--- src/rtl/riscv_pkg.sv ---
// Shared RISC-V core definitions: fetch-stage state encoding, reset PC default,
// word size and the major opcodes the decoder also keys on.
package riscv_pkg;

  typedef enum logic [1:0] {
    ST_HOLD = 2'd0,
    ST_REQ  = 2'd1,
    ST_WAIT = 2'd2,
    ST_KILL = 2'd3
  } fetch_state_e;

  localparam logic [31:0] RESET_PC_DEF = 32'h0000_0000;
  localparam logic [31:0] WORD_BYTES   = 32'd4;

  localparam logic [6:0] OPC_LUI    = 7'b0110111;
  localparam logic [6:0] OPC_AUIPC  = 7'b0010111;
  localparam logic [6:0] OPC_JAL    = 7'b1101111;
  localparam logic [6:0] OPC_JALR   = 7'b1100111;
  localparam logic [6:0] OPC_BRANCH = 7'b1100011;
  localparam logic [6:0] OPC_LOAD   = 7'b0000011;
  localparam logic [6:0] OPC_STORE  = 7'b0100011;
  localparam logic [6:0] OPC_OP_IMM = 7'b0010011;
  localparam logic [6:0] OPC_OP     = 7'b0110011;

  typedef struct packed {
    logic [31:0] inst;
    logic [31:0] pc;
  } fetch_entry_t;

  function automatic logic [31:0] word_align(input logic [31:0] a);
    return {a[31:2], 2'b00};
  endfunction

endpackage

--- src/rtl/fetch_buf.sv ---
// Fetch buffer: synchronous FIFO of {inst, pc} entries with push/pop/flush.
// DEPTH must be a power of two so the pointers wrap naturally.
module fetch_buf
  import riscv_pkg::*;
#(
  parameter int DEPTH = 2,
  localparam int AW   = $clog2(DEPTH)
) (
  input  logic         clk,
  input  logic         rst,
  input  logic         push,
  input  fetch_entry_t din,
  input  logic         pop,
  input  logic         flush,
  output fetch_entry_t head,
  output logic         full,
  output logic         empty,
  output logic [AW:0]  count
);

  localparam logic [AW:0]   CNT_ONE  = (AW+1)'(1);
  localparam logic [AW:0]   CNT_FULL = (AW+1)'(DEPTH);
  localparam logic [AW-1:0] PTR_ONE  = AW'(1);

  fetch_entry_t      mem [DEPTH];
  logic [AW-1:0]     wr_ptr, rd_ptr;
  logic [AW:0]       cnt;
  logic              do_push, do_pop;

  assign full    = (cnt == CNT_FULL);
  assign empty   = (cnt == '0);
  assign count   = cnt;
  assign head    = mem[rd_ptr];
  // a full buffer still takes a push when the head leaves in the same cycle
  assign do_pop  = pop & ~empty;
  assign do_push = push & (~full | do_pop);

  always_ff @(posedge clk or posedge rst) begin
    if (rst) begin
      wr_ptr <= '0;
      rd_ptr <= '0;
      cnt    <= '0;
      for (int i = 0; i < DEPTH; i++) mem[i] <= '0;
    end else if (flush) begin
      wr_ptr <= '0;
      rd_ptr <= '0;
      cnt    <= '0;
    end else begin
      if (do_push) begin
        mem[wr_ptr] <= din;
        wr_ptr      <= wr_ptr + PTR_ONE;
      end
      if (do_pop) rd_ptr <= rd_ptr + PTR_ONE;
      case ({do_push, do_pop})
        2'b10:   cnt <= cnt + CNT_ONE;
        2'b01:   cnt <= cnt - CNT_ONE;
        default: cnt <= cnt;
      endcase
    end
  end

endmodule

--- src/rtl/if_fetch.sv ---
// Instruction fetch stage: PC, single-outstanding imem handshake, fetch buffer,
// redirect handling. Define IF_MISALIGN_CHK_EN to trap misaligned redirects.
module if_fetch
  import riscv_pkg::*;
#(
  parameter logic [31:0] RESET_PC  = RESET_PC_DEF,
  parameter int          BUF_DEPTH = 2,
  localparam int         CW        = $clog2(BUF_DEPTH) + 1
) (
  input  logic        clk,
  input  logic        rst,
  output logic        imem_req,
  output logic [31:0] imem_addr,
  input  logic        imem_gnt,
  input  logic        imem_rvalid,
  input  logic [31:0] imem_rdata,
  input  logic        redirect_valid,
  input  logic [31:0] redirect_pc,
  output logic        inst_valid,
  output logic [31:0] inst,
  output logic [31:0] inst_pc,
  input  logic        inst_ready,
  output logic        fetch_fault
);

  fetch_state_e  state_q, state_d;
  logic [31:0]   pc_q, pc_d;
  logic [31:0]   ifl_q, ifl_d;
  logic          req_q;
  logic          fault_q;
  logic          misalign;
  logic [31:0]   tgt;
  logic          push, pop, flush;
  logic          buf_full, buf_empty;
  logic [CW-1:0] buf_count;
  fetch_entry_t  buf_head, buf_din;
  int            occ;

`ifdef IF_MISALIGN_CHK_EN
  assign misalign = |redirect_pc[1:0];
  assign tgt      = redirect_pc;

  always_ff @(posedge clk or posedge rst) begin
    if (rst) fault_q <= 1'b0;
    else     fault_q <= fault_q | (redirect_valid & misalign);
  end
`else
  assign misalign = 1'b0;
  assign tgt      = word_align(redirect_pc);
  assign fault_q  = 1'b0;
`endif

  assign pop         = inst_valid & inst_ready;
  assign buf_din     = '{inst: imem_rdata, pc: ifl_q};
  assign inst_valid  = ~buf_empty;
  assign inst        = buf_head.inst;
  assign inst_pc     = buf_head.pc;
  assign imem_req    = req_q;
  assign imem_addr   = pc_q;
  assign fetch_fault = fault_q;

  fetch_buf #(.DEPTH(BUF_DEPTH)) u_buf (
    .clk   (clk),
    .rst   (rst),
    .push  (push),
    .din   (buf_din),
    .pop   (pop),
    .flush (flush),
    .head  (buf_head),
    .full  (buf_full),
    .empty (buf_empty),
    .count (buf_count)
  );

  always_comb begin
    state_d = state_q;
    pc_d    = pc_q;
    ifl_d   = ifl_q;
    push    = 1'b0;
    flush   = 1'b0;
    // occupancy once this cycle's pop has left
    occ     = int'(buf_count) - (pop ? 1 : 0);
    if (fault_q) begin
      state_d = ST_HOLD;
    end else if (redirect_valid) begin
      flush = 1'b1;
      pc_d  = tgt;
      if (misalign) begin
        state_d = ST_HOLD;
      end else begin
        case (state_q)
          ST_HOLD: state_d = ST_REQ;
          ST_REQ:  state_d = imem_gnt ? ST_KILL : ST_REQ;
          // an in-flight response must drain before refetching
          ST_WAIT,
          ST_KILL: state_d = imem_rvalid ? ST_REQ : ST_KILL;
          default: state_d = ST_HOLD;
        endcase
      end
    end else begin
      case (state_q)
        ST_HOLD: if (!buf_full) state_d = ST_REQ;
        ST_REQ: begin
          if (imem_gnt) begin
            pc_d    = pc_q + WORD_BYTES;
            ifl_d   = pc_q;
            state_d = ST_WAIT;
          end
        end
        ST_WAIT: begin
          if (imem_rvalid) begin
            push    = 1'b1;
            state_d = (occ + 1 < BUF_DEPTH) ? ST_REQ : ST_HOLD;
          end
        end
        ST_KILL: begin
          if (imem_rvalid) state_d = (occ < BUF_DEPTH) ? ST_REQ : ST_HOLD;
        end
        default: state_d = ST_HOLD;
      endcase
    end
  end

  always_ff @(posedge clk or posedge rst) begin
    if (rst) begin
      state_q <= ST_HOLD;
      pc_q    <= RESET_PC;
      ifl_q   <= RESET_PC;
      req_q   <= 1'b0;
    end else begin
      state_q <= state_d;
      pc_q    <= pc_d;
      ifl_q   <= ifl_d;
      req_q   <= (state_d == ST_REQ);
    end
  end

endmodule

--- config.mk ---
export PLATFORM = ihp-sg13g2
export DESIGN_NAME = if_fetch
export DESIGN_NICKNAME = d
export VERILOG_FILES = /design/src/rtl/riscv_pkg.sv /design/src/rtl/fetch_buf.sv /design/src/rtl/if_fetch.sv
export SDC_FILE = /design/constraint.sdc
export NUM_CORES = 1
export LEC_CHECK = 0
export CORE_MARGIN = 17
export CORE_UTILIZATION = 53
export DETAILED_ROUTE_END_ITERATION = 12
export DONT_BUFFER_PORTS = 1
export PLACE_DENSITY = 0.7
export SYNTH_ARGS = -nofsm -noshare
export SYNTH_HDL_FRONTEND = slang
export SYNTH_HIERARCHICAL = 1
export SYNTH_SLANG_ARGS = --single-unit
export TNS_END_PERCENT = 30
--- constraint.sdc ---
create_clock -name clk -period 3.4 [get_ports clk]
set_input_delay 0.17 -clock clk [delete_from_list [all_inputs] [get_ports clk]]
set_output_delay 0.17 -clock clk [all_outputs]
set_load 0.05 [all_outputs]
==> results of run 1 <==
==> kinds of logic after synthesis <==
| logic type | count (synthesis) | share of synthesized area [%] |
|---|---|---|
| DFF | 195 | 59.3 |
| AOI/OAI and AO/OA | 41 | 2.36 |
| and+or+nand+nor | 108 | 6.01 |
| muxes | 224 | 25.2 |
| xor gates and xnor gates | 30 | 2.70 |
| other | 1 | 0.0450 |
| buffers and inverters | 49 | 4.42 |
==> worst max-delay path, stage by stage (launching register included) <==
cell and delay [ns]:
dfrbpq_1 0.43, nand3_1 0.34, nor4_2 0.31, buf_1 0.22
nand4_1 0.19, xor2_1 0.15, o21ai_1 0.12, dlygate4sd3_1 0.41
==> state kept, by name, summed over array words and instances (netlist names) <==
| signal | flops |
|---|---|
| u_buf/count | 2 |
| imem_addr | 30 |
| ifl_q | 30 |
| u_buf/wr_ptr | 1 |
| state_q | 2 |
| u_buf/rd_ptr | 1 |
| u_buf/mem | 128 |
| imem_req | 1 |
==> placed cells by master (no fill, tap or decap), types with 4 or more instances in the layout <==
cell type      netlist  final
nand2_1             39     39
buf_16               5     16
buf_8               10     33
inv_1               10     13
mux2_1             224    224
buf_1               21     66
dlygate4sd3_1        0    120
nand3_1             22     22
nor2b_1              6      6
nand4_1             10     10
nor3_1               4      4
dfrbpq_1           195    195
nor2_1              10     10
xnor2_1              6      6
tielo                1      7
and2_1               4      4
xor2_1              24     24
o21ai_1             36     36
==> metrics by stage <==
stage / total power, mW / hold slack (ns) / std cells / area (sq um) / utilization [%]
after global routing: 7.37 / 0.0179 / 853 / 19500 / 65.9
after detailed placement: 4.99 / 0.275 / 681 / 16000 / 54.1
final: 7.15 / -0.0461 / 853 / 19500 / 65.9
after floorplan: 4.82 / 0.268 / 654 / 16200 / -
after global placement: 4.96 / 0.272 / 681 / 16000 / 54.1
after CTS: 7.18 / 0.0117 / 853 / 19500 / 65.9
==> report_power, final <==
group          internal, mW  total [mW]  switching, mW
registers              3.72        4.00          0.278
logic                 0.434        1.07          0.638
clock network          1.40        2.08          0.684
total                  5.55        7.15           1.60
==> per-layer routing <==
layer | vias up | track usage [%] | part of all wire (%)
Metal3 | 102 | 14.5 | 44
Metal2 | 2713 | 23.5 | 53
Metal4 | 0 | 0.400 | 2.4
Metal1 | 2847 | - | -
Metal5 | - | 0 | 0
==> area by class of cell <==
cell class,instances,share of cell area (%)
tie cells,7,0.261
multi-input cells,403,30.0
clock buffers,49,7.73
clock inverters,3,0.0839
inverters,10,0.280
repair buffers,186,12.5
flip-flops and latches,195,49.1
==> worst max-delay path by stage <==
stage,slack (ns),to,depth (start not counted),startpoint
finish,1.11,imem_addr[23],7,imem_addr[2]
global route,0.95,imem_addr[23],7,imem_addr[2]
CTS,1.18,imem_addr[19],7,imem_addr[2]
floorplan,0.77,u_buf/count[0],1,rst
global placement,1.42,u_buf/mem[79],8,u_buf/count[0]
detailed placement,1.32,u_buf/mem[76],8,u_buf/count[0]
==> repair_timing <==
action,in CTS,in global routing
hold endpoints to repair,99,0
hold buffers,120,0
gates resized for setup,0,0
==> metrics.md, run 1 <==
| Metric | Value |
|---|---|
| Synth cell count leaders | 224 x mux2_1, 195 x dfrbpq_1, 39 x nand2_1, 36 x o21ai_1, 24 x xor2_1 |
| TritonRoute pass-1 iters | 4 |
| Path depth of the worst reg2reg path | 7 |
| Worst Hold Endpoint | state_q[0] |
| Arrival @ worst endpoint | 2.54 ns |
| Worst reg2reg endpoint | imem_addr[23] |
| Failing checks | negative hold slack, max-fanout violations |
| Filler Cell Count | 1,230 |
| Clock-pin slew on the worst setup and hold paths | 0.03 ns |
| Multi-input logic area | 5850 sq um |
| Detailed placement HPWL | 20,700 um |
| Final period utilization | 67.3% |
| Setup Fix Bufs, Post-CTS | 0 |
| Setup slack, reg-to-reg | 1.11 ns |
| Syn Area/Cell | 24.9 sq um |
| Worst hold start | redirect_valid |
| Relative slew slack | 77.7% |
| P&R area growth vs syn | 20.7% |
| Ranking of synthesized cells by area | dfrbpq_1 59%, mux2_1 25%, xor2_1 2.2% |
| Initial core utilization | 54.5% |
| DR vias | 5,662 |
| Die width | 208 um |
| # IOs | 169 |
| # diodes | 0 |
| Post-Synthesis Cells | 648 |
| # setup viols final | 0 |
| Worst Clk Skew | 0.00564 ns |
| Synth cell types | 28 |
| Pre-CTS setup slack | 1.32 ns |
| Slew @ Worst Pin | 0.559 ns |
| CTS tree | done |
| Grt ovf | 0 |
| Post-route DRC violation count | 0 |
| Most frequent cell after synthesis | mux2_1 |
| Sink Count | 195 |
| Largest net degree at the start of global routing | 68 |
| CP Capture Type | register |
| WS Path Type | reg -> reg |
| Crit path launch type | register |
| DR WL Metal3 | 13,300 um |
| Sum Neg Setup Slack | 0 ns |
| GRT Util Overall | 9.34% |
| Root buffer cell | buf_8 |
| Via density | 6.64 |
| Final worst slack | 1.11 ns |
| Final hold slack | -0.0461 ns |
| IO Port Bufs | 0 |
| Synth Flop Type | dfrbpq_1 |
| Class of the worst hold path | in -> reg |
| DRT iter0 DRCs | 277 |
| Pwr dens | 367 nW/um^2 |
| Peak supply drop | 3350 uV |
| Status | complete, but fails checks |
| WL Metal2 | 15,900 um |
| Reg-to-Reg Start | imem_addr[2] |
| Clock Latency Late Sink | 0.37 ns |
| Hold path depth | 2 |
| Register area | 9550 sq um |
| Sequential area share after synthesis | 59.3% |
| Routability cong. | 0.561 |
| Max Buffers Root-to-Sink | 3 |
| Core area | 29,600 sq um |
| Post-synth top area cell | dfrbpq_1 |
| Initial antenna violation count | 0 |
| Wire per inst | 35.1 um |
| Lkg Pwr | 809 nW |
| Tap cells | 0 |
| CTS Buf Count | 49 |
| Max-Cap Viols | 0 |
| Detailed Route WL | 29,900 um |
| Fraction of layout cells with a size suffix above 1 | 6.33% |
| Slew Viols, Final | 0 |
| Final nets | 922 |
| Row cnt | 45 |
| Final hold vios | 4 |
| Die outline area | 43,400 sq um |
| Vias in the first global route | 6,210 |
| Die Ht | 208 um |
| Synth Register Bits | 195 |
| Critical path fanouts, max | 7 |
| Max-fanout violation count | 1 |
| Synthesized area | 16,100 sq um |
| Metal4 WL | 716 um |
| First-pass GRT wire length | 46,100 um |
| DRT antenna net count | 0 |
| RSZ-0062 raised after global routing | no |
| Yosys warning count | 4 |
| Final min period | 2.29 ns |
| Max Clk Rate | 437 MHz |
| Synth top area share | 59.3% |
| H-tree depth | 5 |
| Worst EP required | 3.65 ns |
Power figures use the tool's default switching activity.
==> run 2: changes to the inputs <==
Settings changed: PLACE_DENSITY 0.7 to 0.72.
Clock period 3.4 ns to 1.9 ns, I/O delays scaled along.
==> run 2 against run 1 <==
Against the previous run: the run still ends with negative hold slack, max-fanout violations unresolved; sequential share of layout area fell by 0.72 points; combinational power up 96%; sequential cell count is the same; final cell count rose by 4.1%; die area unchanged; critical path type unchanged; highest routed layer unchanged.
==> metrics.md, run 2 (synthesis results as in run 1) <==
| Metric | Value |
|---|---|
| CP dominant cell by count | buf_1 |
| Arrival @ worst endpoint | 2.03 ns (was 2.54 ns) |
| Crit path launch type | register (unchanged) |
| Pwr dens | 651 nW/um^2 (was 367 nW/um^2) |
| Final period utilization | 93.4% (was 67.3%) |
| DRT iter0 DRCs | 314 (was 277) |
| CTS Buf Count | 49 (unchanged) |
| # setup viols final | 0 (unchanged) |
| CTS tree | done (unchanged) |
| Logic pwr share | 16.3% (was 15.0%) |
| Cell family contributing the most delay on the critical path | buffers and inverters (was simple AND/OR/NAND/NOR gates) |
| Die Ht | 208 um (unchanged) |
| CP Capture Type | register (unchanged) |
| Failing checks | negative hold slack, max-fanout violations (unchanged) |
| Hold path depth | 3 (was 2) |
| Fraction of layout cells with a size suffix above 1 | 8.56% (was 6.33%) |
| Root buffer cell | buf_8 (unchanged) |
| Worst reg2reg endpoint | imem_addr[10] (was imem_addr[23]) |
| DR vias | 5,998 (was 5,662) |
| RSZ-0062 raised after global routing | no (unchanged) |
| Status | complete, but fails checks (unchanged) |
| Max Buffers Root-to-Sink | 3 (unchanged) |
| Number of flip-flops in the largest register | 128 (unchanged) |
| Switch Pwr | 2.92 mW (was 1.60 mW) |
| Sw Ratio | 22.7% (was 22.4%) |
| Die outline area | 43,400 sq um (unchanged) |
| Max-Cap Viols | 0 (unchanged) |
| Worst Clk Skew | 0.00582 ns (was 0.00564 ns) |
| Via density | 6.75 (was 6.64) |
| Vias in the first global route | 6,344 (was 6,210) |
| Initial antenna violation count | 0 (unchanged) |
| Relative slew slack | 84.8% (was 77.7%) |
| Slew Viols, Final | 0 (unchanged) |
| First-pass GRT wire length | 49,300 um (was 46,100 um) |
| Core area | 29,600 sq um (unchanged) |
| Reg-to-Reg Start | imem_addr[7] (was imem_addr[2]) |
| Worst path bufs/invs | 4 (was 2) |
| Worst hold start | redirect_valid (unchanged) |
| DRT antenna net count | 0 (unchanged) |
| Setup slack, reg-to-reg | 0.13 ns (was 1.11 ns) |
| TritonRoute pass-1 iters | 4 (unchanged) |
| Post-Route Utilization | 66.8% (was 65.9%) |
| H-tree depth | 5 (unchanged) |
| Reg with most FFs | u_buf/mem (unchanged) |
| Critical path fanouts, max | 4 (was 7) |
| Final min period | 1.77 ns (was 2.29 ns) |
| Detailed placement HPWL | 22,400 um (was 20,700 um) |
| GRT Util Overall | 10.1% (was 9.34%) |
| WS Path Type | reg -> reg (unchanged) |
| CP cell instances | buf_1 > inv_1 > nor4_1 > buf_1 > nand3_1 > xor2_1 > o21ai_1 > dlygate4sd3_1 (was nand3_1 > nor4_2 > buf_1 > nand4_1 > xor2_1 > o21ai_1 > dlygate4sd3_1) |
| Clock Latency Late Sink | 0.37 ns (about the same) |
| Sum Neg Setup Slack | 0 ns (unchanged) |
| Lkg Pwr | 793 nW (was 809 nW) |
| Worst Hold Endpoint | u_buf/wr_ptr (was state_q[0]) |
| Leading cell type in the layout, fill and taps excluded | mux2_1 (unchanged) |
| Clock-pin slew on the worst setup and hold paths | 0.03 ns (about the same) |
| Worst EP required | 2.15 ns (was 3.65 ns) |
| P&R area growth vs syn | 22.5% (was 20.7%) |
| Final hold vios | 1 (was 4) |
| Crit-path max cell delay | 0.38 ns (was 0.43 ns) |
| P_int | 9.95 mW (was 5.55 mW) |
| Detailed Route WL | 32,900 um (was 29,900 um) |
| CP startpoint | imem_addr[7] (was imem_addr[2]) |
| Row cnt | 45 (unchanged) |
| Final hold slack | -0.00847 ns (was -0.0461 ns) |
| Clock Power Share | 29.1% (about the same) |
| Initial core utilization | 54.5% (unchanged) |
| # IOs | 169 (unchanged) |
| Max-fanout violation count | 1 (unchanged) |
| Grt ovf | 0 (unchanged) |
| Crit path max-delay cell type | dlygate4sd3_1 (was dfrbpq_1) |
| IO Port Bufs | 0 (unchanged) |
| Post-route DRC violation count | 0 (unchanged) |
| Routability cong. | 0.554 (was 0.561) |
| Sequential share of power | 54.6% (was 55.9%) |
| Peak supply drop | 6770 uV (was 3350 uV) |
| Die width | 208 um (unchanged) |
| Final nets | 957 (was 922) |
| Class of the worst hold path | in -> reg (unchanged) |
| Path depth of the worst reg2reg path | 8 (was 7) |
| Tap cells | 0 (unchanged) |
| Slew @ Worst Pin | 0.382 ns (was 0.559 ns) |
| # diodes | 0 (unchanged) |
| Wire per inst | 37.0 um (was 35.1 um) |
| Largest net degree at the start of global routing | 54 (was 68) |
| PnR Total Power | 12.9 mW (was 7.15 mW) |
| Sink Count | 195 (unchanged) |
| Most frequent cells in the layout | 224 x mux2_1, 195 x dfrbpq_1, 114 x dlygate4sd3_1, 86 x buf_1, 39 x nand2_1 (was 224 x mux2_1, 195 x dfrbpq_1, 120 x dlygate4sd3_1, 66 x buf_1, 39 x nand2_1) |
| Max Clk Rate | 564 MHz (was 437 MHz) |
[run 2: timing repair]
action                                  CTS  global route
gates resized for setup                   0             5
endpoints found under the setup margin    0            11
hold buffers                            112             2
endpoints found under the hold margin   109             1
setup buffers                             0             4
[run 2: worst register-to-register path, stage delays in order, from the launching register on]
cell	delay [ns]
dfrbpq_1	0.19
buf_1	0.29
inv_1	0.08
nor4_1	0.16
buf_1	0.18
nand3_1	0.13
xor2_1	0.14
o21ai_1	0.11
dlygate4sd3_1	0.38
[run 2: layout make-up]
class / count / area [sq um]
Tie cell: 7 / 50.8
Clock buffer: 49 / 1500
Clock inverter: 3 / 16.3
Inverter: 10 / 56.2
Sequential cell: 195 / 9550
Multi-Input combinational cell: 403 / 5850
Fill cell: 1228 / 9800
Timing Repair Buffer: 221 / 2730
[run 2: worst max path at each step]
stage | endpoint | slack, ns | cells past startpoint
3_3_place_gp | u_buf/mem[15] | 0.27 | 7
4_1_cts | imem_addr[23] | 0.01 | 7
6_report | imem_addr[10] | 0.13 | 8
2_1_floorplan | u_buf/count[0] | 0.44 | 1
3_5_place_dp | u_buf/mem[12] | 0.21 | 7
5_1_grt | imem_addr[21] | 0.0003 | 6
[run 2: stage by stage]
stage,cell area (sq um),instances,setup WS [ns]
finish,19800,888,0.126
global route,19800,888,0.000260
CTS,19700,880,0.0127
detailed placement,16300,716,0.205
global placement,16300,716,0.273
floorplan,16200,654,0.443
[run 2: per-layer routing]
metal   track usage [%]  wire (um)  up-vias
Metal3             15.5      14300      146
Metal5                0          0        -
Metal4           0.0717       1160        0
Metal1                -          -     2929
Metal2             25.8      17400     2923
[run 2: power by group through the flow]
stage | Clock [mW] | Sequential (mW) | Combinational [mW]
global placement | 0 | 7.03 | 1.88
floorplan | 0 | 7.05 | 1.55
finish | 3.74 | 7.03 | 2.10
detailed placement | 0 | 7.07 | 1.90
global route | 3.95 | 7.10 | 2.21
CTS | 3.78 | 7.03 | 2.09
==> run 3: changes to the inputs <==
Settings changed: HOLD_SLACK_MARGIN from default to 0.12, PLACE_DENSITY 0.72 to 0.7.
Clock period 1.9 ns to 2.1 ns, I/O delays scaled along.
==> run 3 against run 2 <==
Against the previous run: the flow finishes with violations (max-fanout violations); global-route usage hardly changed; first-iteration DRC count rose by 35%; sequential power decreased by 9.0%; via count grew 0.38%; register-to-register slack lost 0.02 ns; sequential share of layout area up 0.054 points; clock power shrank 9.4%; worst setup slack got worse by 0.020 ns; critical path depth unchanged; utilization hardly changed; largest cell class unchanged.
==> metrics.md, run 3 (synthesis results as in run 1) <==
| Metric | Value |
|---|---|
| DRT iter0 DRCs | 424 (was 314) |
| Status | complete, but fails checks (unchanged) |
| Max Clk Rate | 501 MHz (was 564 MHz) |
| H-tree depth | 5 (unchanged) |
| Clock Latency Late Sink | 0.38 ns (was 0.37 ns) |
| TritonRoute pass-1 iters | 4 (unchanged) |
| Failing checks | max-fanout violations (was negative hold slack, max-fanout violations) |
| # IOs | 169 (unchanged) |
| Relative slew slack | 84.7% (was 84.8%) |
| Final period utilization | 95.0% (was 93.4%) |
| Fraction of layout cells with a size suffix above 1 | 7.23% (was 8.56%) |
| Final worst slack | 0.106 ns (was 0.126 ns) |
| Critical path fanouts, max | 8 (was 4) |
| Crit path launch type | register (unchanged) |
| Die Ht | 208 um (unchanged) |
| Core area | 29,600 sq um (unchanged) |
| Vias in the first global route | 6,305 (was 6,344) |
| CTS tree | done (unchanged) |
| CP Capture Type | register (unchanged) |
| Post-Route Utilization | 66.8% (about the same) |
| Pwr dens | 590 nW/um^2 (was 651 nW/um^2) |
| Die outline area | 43,400 sq um (unchanged) |
| Root buffer cell | buf_8 (unchanged) |
| Worst Clk Skew | 0.0138 ns (was 0.00582 ns) |
| Sum Neg Setup Slack | 0 ns (unchanged) |
| PnR Total Power | 11.7 mW (was 12.9 mW) |
| First-pass GRT wire length | 49,100 um (was 49,300 um) |
| CP startpoint | imem_addr[10] (was imem_addr[7]) |
| Arrival @ worst endpoint | 2.24 ns (was 2.03 ns) |
| Routability cong. | 0.563 (was 0.554) |
| Leading cell type in the layout, fill and taps excluded | mux2_1 (unchanged) |
| Final nets | 954 (was 957) |
| Via density | 6.80 (was 6.75) |
| Most frequent cells in the layout | 224 x mux2_1, 193 x dfrbpq_1, 120 x dlygate4sd3_1, 92 x buf_1, 39 x nand2_1 (was 224 x mux2_1, 195 x dfrbpq_1, 114 x dlygate4sd3_1, 86 x buf_1, 39 x nand2_1) |
| Detailed placement HPWL | 22,100 um (was 22,400 um) |
| DR vias | 6,021 (was 5,998) |
| Final hold vios | 0 (was 1) |
| WS Path Type | reg -> reg (unchanged) |
| Setup slack, reg-to-reg | 0.11 ns (was 0.13 ns) |
| Peak supply drop | 5910 uV (was 6770 uV) |
| Worst EP required | 2.35 ns (was 2.15 ns) |
| IO Port Bufs | 0 (unchanged) |
| DRT antenna net count | 0 (unchanged) |
| Class of the worst hold path | in -> reg (unchanged) |
| RSZ-0062 raised after global routing | no (unchanged) |
| Die width | 208 um (unchanged) |
| # diodes | 0 (unchanged) |
| Initial antenna violation count | 0 (unchanged) |
| Max-Cap Viols | 0 (unchanged) |
| Wire per inst | 37.0 um (about the same) |
| # setup viols final | 0 (unchanged) |
| Lkg Pwr | 801 nW (was 793 nW) |
| Initial core utilization | 54.5% (unchanged) |
| Post-route DRC violation count | 0 (unchanged) |
| Number of flip-flops in the largest register | 128 (unchanged) |
| Grt ovf | 0 (unchanged) |
| Detailed Route WL | 32,700 um (was 32,900 um) |
| Max-fanout violation count | 1 (unchanged) |
| Final min period | 1.99 ns (was 1.77 ns) |
| Worst reg2reg endpoint | imem_addr[25] (was imem_addr[10]) |
| Sink Count | 195 (unchanged) |
| GRT Util Overall | 10.1% (about the same) |
| Row cnt | 45 (unchanged) |
| Pre-CTS setup slack | 0.350 ns (was 0.205 ns) |
| Reg with most FFs | u_buf/mem (unchanged) |
| P&R area growth vs syn | 22.4% (was 22.5%) |
| CTS Buf Count | 49 (unchanged) |
| Critical Path Sink | imem_addr[25] (was imem_addr[10]) |
| Slew Viols, Final | 0 (unchanged) |
| Max Buffers Root-to-Sink | 3 (unchanged) |
| Tap cells | 0 (unchanged) |
| Largest net degree at the start of global routing | 57 (was 54) |
| Reg-to-Reg Start | imem_addr[10] (was imem_addr[7]) |
| Clock-pin slew on the worst setup and hold paths | 0.03 ns (about the same) |
| Path depth of the worst reg2reg path | 8 (unchanged) |
| Slew @ Worst Pin | 0.384 ns (was 0.382 ns) |
-- run 3: cell types whose count changed in the layout (fill, tap and decap cells not counted), sizes merged --
cell,previous run,this run
buf,156,147
dlygate4sd3,114,120
-- run 3: worst min-delay path by stage --
| stage | endpoint | from | slack (ns) | cells after the start |
|---|---|---|---|---|
| floorplan | state_q[1] | imem_rvalid | 0.20 | 1 |
| global placement | imem_addr[12] | redirect_pc[12] | 0.21 | 2 |
| detailed placement | imem_addr[22] | redirect_pc[22] | 0.21 | 2 |
| CTS | state_q[0] | imem_gnt | 0.12 | 4 |
| global route | state_q[0] | imem_gnt | 0.13 | 4 |
| finish | u_buf/count[0] | redirect_valid | 0.08 | 5 |
-- run 3: layer usage --
layer	up-vias	global-route usage (%)	wire, um
Metal1	2923	-	-
Metal2	2912	25.7	17300
Metal3	186	15.4	14200
Metal4	0	0.307	1180
Metal5	-	0	0
-- run 3: cell type report --
type                            count  area (sq um)
Clock buffer                       49          1500
Multi-Input combinational cell    403          5860
Inverter                           10          56.2
Fill cell                        1191          9820
Timing Repair Buffer              218          2700
Sequential cell                   195          9560
Clock inverter                      3          16.3
Tie cell                            7          50.8
-- run 3: worst max-delay path, stage by stage (launching register included) --
cell           delay, ns
dfrbpq_2            0.28
nand3_1             0.10
buf_2               0.11
nor4_2              0.26
buf_1               0.24
nand4_1             0.19
xor2_1              0.15
o21ai_1             0.13
dlygate4sd3_1       0.40
-- run 3: timing repair --
action	in CTS	in global routing
endpoints found under the setup margin	0	11
gates resized for setup	0	3
hold endpoints to repair	114	0
hold buffers	120	0
setup buffers	0	3
-- run 3: power breakdown --
group          switching (mW)  internal, mW
combinational            1.14         0.718
sequential              0.380          6.02
clock                    1.13          2.26
-- run 3: per-stage QoR --
stage | cell area [sq um] | std cells | hold slack (ns)
2_1_floorplan | 16200 | 654 | 0.203
6_report | 19700 | 885 | 0.0774
4_1_cts | 19700 | 879 | 0.120
5_1_grt | 19700 | 885 | 0.132
3_5_place_dp | 16200 | 707 | 0.210
3_3_place_gp | 16200 | 707 | 0.206
